$ cat src/rtl/serial_add_pkg.sv
// Shared types and helpers for the bit-serial adder controller.
package serial_add_pkg;

  typedef enum logic [1:0] {
    IDLE = 2'd0,
    RUN  = 2'd1,
    DONE = 2'd2
  } sa_state_t;

  // Bit counter width for a WIDTH-bit operation; never narrower than one bit.
  function automatic int cnt_width(input int width);
    return (width <= 2) ? 1 : $clog2(width);
  endfunction

endpackage

$ cat src/rtl/full_adder.sv
// One-bit full adder: the entire arithmetic datapath of the serial adder.
module full_adder (
  input  logic a,
  input  logic b,
  input  logic c,
  output logic sum,
  output logic carry
);

  assign sum   = a ^ b ^ c;
  assign carry = (a & b) | (a & c) | (b & c);

endmodule

$ cat src/rtl/serial_add_ctrl.sv
// Bit-serial adder controller: sequences one full_adder over WIDTH cycles, LSB first,
// with a start/busy/done handshake around each operation.
//
// state | meaning
// IDLE  | waiting for start; operands captured on the accepting edge
// RUN   | one operand bit pair added per cycle, cnt counts 0..WIDTH-1
// DONE  | single cycle, done=1, sum/cout hold the new result
module serial_add_ctrl
  import serial_add_pkg::*;
#(
  parameter int WIDTH = 8
) (
  input  logic             clk,
  input  logic             rst_n,
  input  logic             start,
  input  logic [WIDTH-1:0] op_a,
  input  logic [WIDTH-1:0] op_b,
  input  logic             cin,
  output logic             busy,
  output logic             done,
  output logic [WIDTH-1:0] sum,
  output logic             cout
);

  localparam int CW = cnt_width(WIDTH);
  localparam logic [CW-1:0] CNT_LAST = CW'(WIDTH - 1);

  sa_state_t        state, state_nxt;
  logic [WIDTH-1:0] a_sh, b_sh, res_sh;
  logic             carry;
  logic [CW-1:0]    cnt;

  logic             fa_sum, fa_carry;
  logic             load, step, finish;

  full_adder u_fa (
    .a     (a_sh[0]),
    .b     (b_sh[0]),
    .c     (carry),
    .sum   (fa_sum),
    .carry (fa_carry)
  );

  always_ff @(posedge clk or negedge rst_n) begin
    if (!rst_n) state <= IDLE;
    else        state <= state_nxt;
  end

  always_comb begin
    state_nxt = state;
    load      = 1'b0;
    step      = 1'b0;
    finish    = 1'b0;
    unique case (state)
      IDLE: begin
        if (start) begin
          load      = 1'b1;
          state_nxt = RUN;
        end
      end
      RUN: begin
        step = 1'b1;
        if (cnt == CNT_LAST) begin
          finish    = 1'b1;
          state_nxt = DONE;
        end
      end
      DONE:    state_nxt = IDLE;
      default: state_nxt = IDLE;
    endcase
  end

  always_ff @(posedge clk or negedge rst_n) begin
    if (!rst_n) begin
      a_sh   <= '0;
      b_sh   <= '0;
      res_sh <= '0;
      carry  <= 1'b0;
      cnt    <= '0;
    end else if (load) begin
      a_sh  <= op_a;
      b_sh  <= op_b;
      carry <= cin;
      cnt   <= '0;
    end else if (step) begin
      a_sh   <= a_sh >> 1;
      b_sh   <= b_sh >> 1;
      res_sh <= {fa_sum, res_sh[WIDTH-1:1]};
      carry  <= fa_carry;
      // Counter parks at its last value instead of wrapping past WIDTH-1.
      cnt    <= finish ? cnt : cnt + 1'b1;
    end
  end

  // Result registers only move on the completion edge.
  always_ff @(posedge clk or negedge rst_n) begin
    if (!rst_n) begin
      sum  <= '0;
      cout <= 1'b0;
    end else if (finish) begin
      sum  <= {fa_sum, res_sh[WIDTH-1:1]};
      cout <= fa_carry;
    end
  end

  assign busy = (state != IDLE);
  assign done = (state == DONE);

endmodule

$ cat config.mk
export PLATFORM = asap7
export DESIGN_NAME = serial_add_ctrl
export DESIGN_NICKNAME = d
export VERILOG_FILES = /design/src/rtl/serial_add_pkg.sv /design/src/rtl/full_adder.sv /design/src/rtl/serial_add_ctrl.sv
export SDC_FILE = /design/constraint.sdc
export NUM_CORES = 1
export LEC_CHECK = 0
export BUFFER_PORTS_ARGS = -buffer_cell BUFx2_ASAP7_75t_R
export CORE_UTILIZATION = 41
export CORNER = BC
export DETAILED_ROUTE_END_ITERATION = 10
export GPL_TIMING_DRIVEN = 0
export HOLD_SLACK_MARGIN = 3.0
export PLACE_DENSITY_LB_ADDON = 0.3
export SYNTH_ARGS = -nofsm -noshare
export SYNTH_HDL_FRONTEND = slang
export SYNTH_SLANG_ARGS = --single-unit
$ cat constraint.sdc
# times in ps, capacitances in fF
create_clock -name clk -period 200 [get_ports clk]
set_input_delay 20 -clock clk [delete_from_list [all_inputs] [get_ports clk]]
set_output_delay 20 -clock clk [all_outputs]
set_load 1 [all_outputs]
==> qor.txt <==
num ports: 31
CTS Buffer Depth: 2
Required @ worst endpoint: 180 ps
Area growth, synth to finish: 28.22%
Max IR drop VDD: 0.007469 V
TritonCTS Buffers: 5
Final setup viols: 0
Yosys reg bits: 38
Setup CP Type: reg2out
number of diodes: 0
die width: 10.06 microns
area of the multi-input gates: 9.375 sq um
Area contributors post-synth: DFFASRHQNx1 (54%), AOI21x1 (7.5%), AO32x1 (6.6%)
final worst path period share: 95.48%
Routed WL: 498 microns
clock-pin slew of the registers on the worst-case setup and hold paths: 25 ps
CP max FO: 10
DRC: 0
skew final: 2.981 ps
Cell Area, Synth: 26.61 sq um
M3 wire len: 245 microns
Final ANT Viol Nets: 0
Final Power: 1.410 mW
R2R Path Start: cnt[1]
Max Freq: 5237 MHz
fin crit period: 191.0 ps
num rows: 29
CTS resizes: 0
crit start category: flop
latest clock arrival within the worst-skew pair: 38 ps
warning count from the yosys run: 1
design area: 34.12 sq um
initial cell density of the core: 42.52%
PortBufs: 30
WHS Endpoint: a_sh[0]
library cells used by synthesis: 27
Cell Area, Placed: 32.11 sq um
Post-Route Setup TNS: 0 ps
vias per cell: 6.107
share of cells above drive strength 1: 32.69%
Max Cap Viol: 0
most common cell after layout, fill and taps aside: BUFx2
vias in the first global route: 1810
Min Hold Slack: 4.255 ps
Seq. cell area: 14.41 sq um
worst hold stages: 3
relative slew slack: 60.77%
nets: 280
DR vias: 1942
sequential share of the synthesized area: 54.14%
Root Buffer Master: BUFx2
Power Dens Cells: 41320 nW/um^2
critical path endpoint category: output pin
syn avg cell area: 0.1565 sq um
DIE AREA: 101.1 sq um
core area: 62.58 sq um
RSZ-0062 raised after global routing: false
dpl cells: 295
initial DRC count: 83
reg2reg end: sum[3]
fill count: 358
Post-Synthesis Cells: 170
Fin. Hold Viols: 0
largest net degree at the start of global routing: 39
H-tree depth: 2
leakage power total: 15.26 nW
min-delay src: op_a[0]
Avg WL per Cell: 1.566 microns
Yosys top cell area share: 54.14%
M2 Wirelength: 187 microns
CTS tree: done
GRT Resource Usage Total: 6.341%
final cell count without fillers: 318
first-pass GRT wire length: 816 microns
drt pass-1 iters: 3
GRT Residual Overflow: 0
clk sink count: 38
Placer Congestion: 0.5453
minimum setup slack among reg-to-reg paths: 38 ps
most frequent cells in the layout: BUFx2 (52), DFFASRHQNx1 (38), TIEHIx1 (38), INVx1 (33), AOI21x1 (17)
M4 Wirelength: 36 microns
status: finished, final reports clean
FF-to-FF path depth: 4
WP data arrival: 171 ps
area leader, netlist: DFFASRHQNx1
placed wire-length estimate: 347.5 microns
Hold WC Path Type: in2reg
die height: 10.06 microns
worst slew pin tran: 125.5 ps
fin. max-slew vios: 0
==> layer usage <==
layer | GRT usage (%) | share of wire, %
M7 | 0 | 0
M6 | 0 | 0
M5 | 2.553 | 5.6
M4 | 2.163 | 7.2
M3 | 12.63 | 49
M2 | 13.70 | 38
==> cell usage after synthesis <==
master,n
AND2x2,2
AND3x1,8
AND3x4,1
AND4x1,9
AO21x1,5
AO21x2,13
AO32x1,15
AOI211x1,2
AOI21x1,17
BUFx12f,1
BUFx2,4
BUFx3,5
BUFx6f,2
DFFASRHQNx1,38
FAx1,1
INVx1,33
INVx2,1
NAND2x1,1
NAND2x2,1
NOR2x1,1
NOR3x1,1
OA211x2,2
OAI21x1,1
OR3x1,2
OR4x1,2
OR5x1,1
TIEHIx1,1
==> kinds of logic after synthesis <==
| logic type | synth area share [%] |
|---|---|
| AO/OA/AOI/OAI | 23.29 |
| adder cells (fa/ha/maj) | 0.7671 |
| buffers and inverters | 10.47 |
| flip-flops | 54.14 |
| other | 0.1644 |
| AND/OR/NAND/NOR | 11.18 |
==> sequential cells by signal (all words and copies together), names as in the netlist <==
signal  cells
a_sh        8
b_sh        8
carry       1
cnt         3
cout        1
res_sh      7
state       2
sum         8
==> how the worst max path moves through the flow <==
stage	startpoint	endpoint	slack, ps	cells past startpoint
finish	state[1]	busy	9	4
global route	state[1]	busy	2	4
global placement	cnt[1]	sum[3]	45	4
floorplan	cnt[1]	cout	53	4
detailed placement	cnt[0]	sum[3]	43	4
CTS	state[1]	busy	2	4
==> power by group <==
group          total [mW]  switching [mW]  internal (mW)
Combinational       0.657           0.328          0.330
Sequential          0.559          0.0937          0.465
Clock               0.193          0.0925          0.101
==> metrics by stage <==
stage	worst slack [ps]	utilization (%)
6_report	9.046	54.52
3_3_place_gp	45.06	51.30
5_1_grt	2.024	54.52
2_1_floorplan	52.70	-
4_1_cts	1.572	53.43
3_5_place_dp	43.42	51.30
==> final cells by class <==
class / count / area share (%)
inverter: 34 / 4.402
multi-input combinational: 85 / 27.48
sequential: 38 / 42.22
tap: 58 / 4.957
timing repair buffer: 45 / 9.701
buffer: 12 / 3.761
tie: 38 / 4.872
clock buffer: 8 / 2.607
==> worst max-delay path: stages, from the launching register on <==
cell,delay (ps)
DFFASRHQNx1,49
BUFx2,27
BUFx2,28
NAND2x1,14
BUFx2,15
==> what timing repair did <==
action | CTS | global route
endpoints found under the setup margin | 0 | 1
hold buffers | 6 | 7
setup buffers | 0 | 2
endpoints found under the hold margin | 10 | 7
Power figures use the tool's default switching activity.
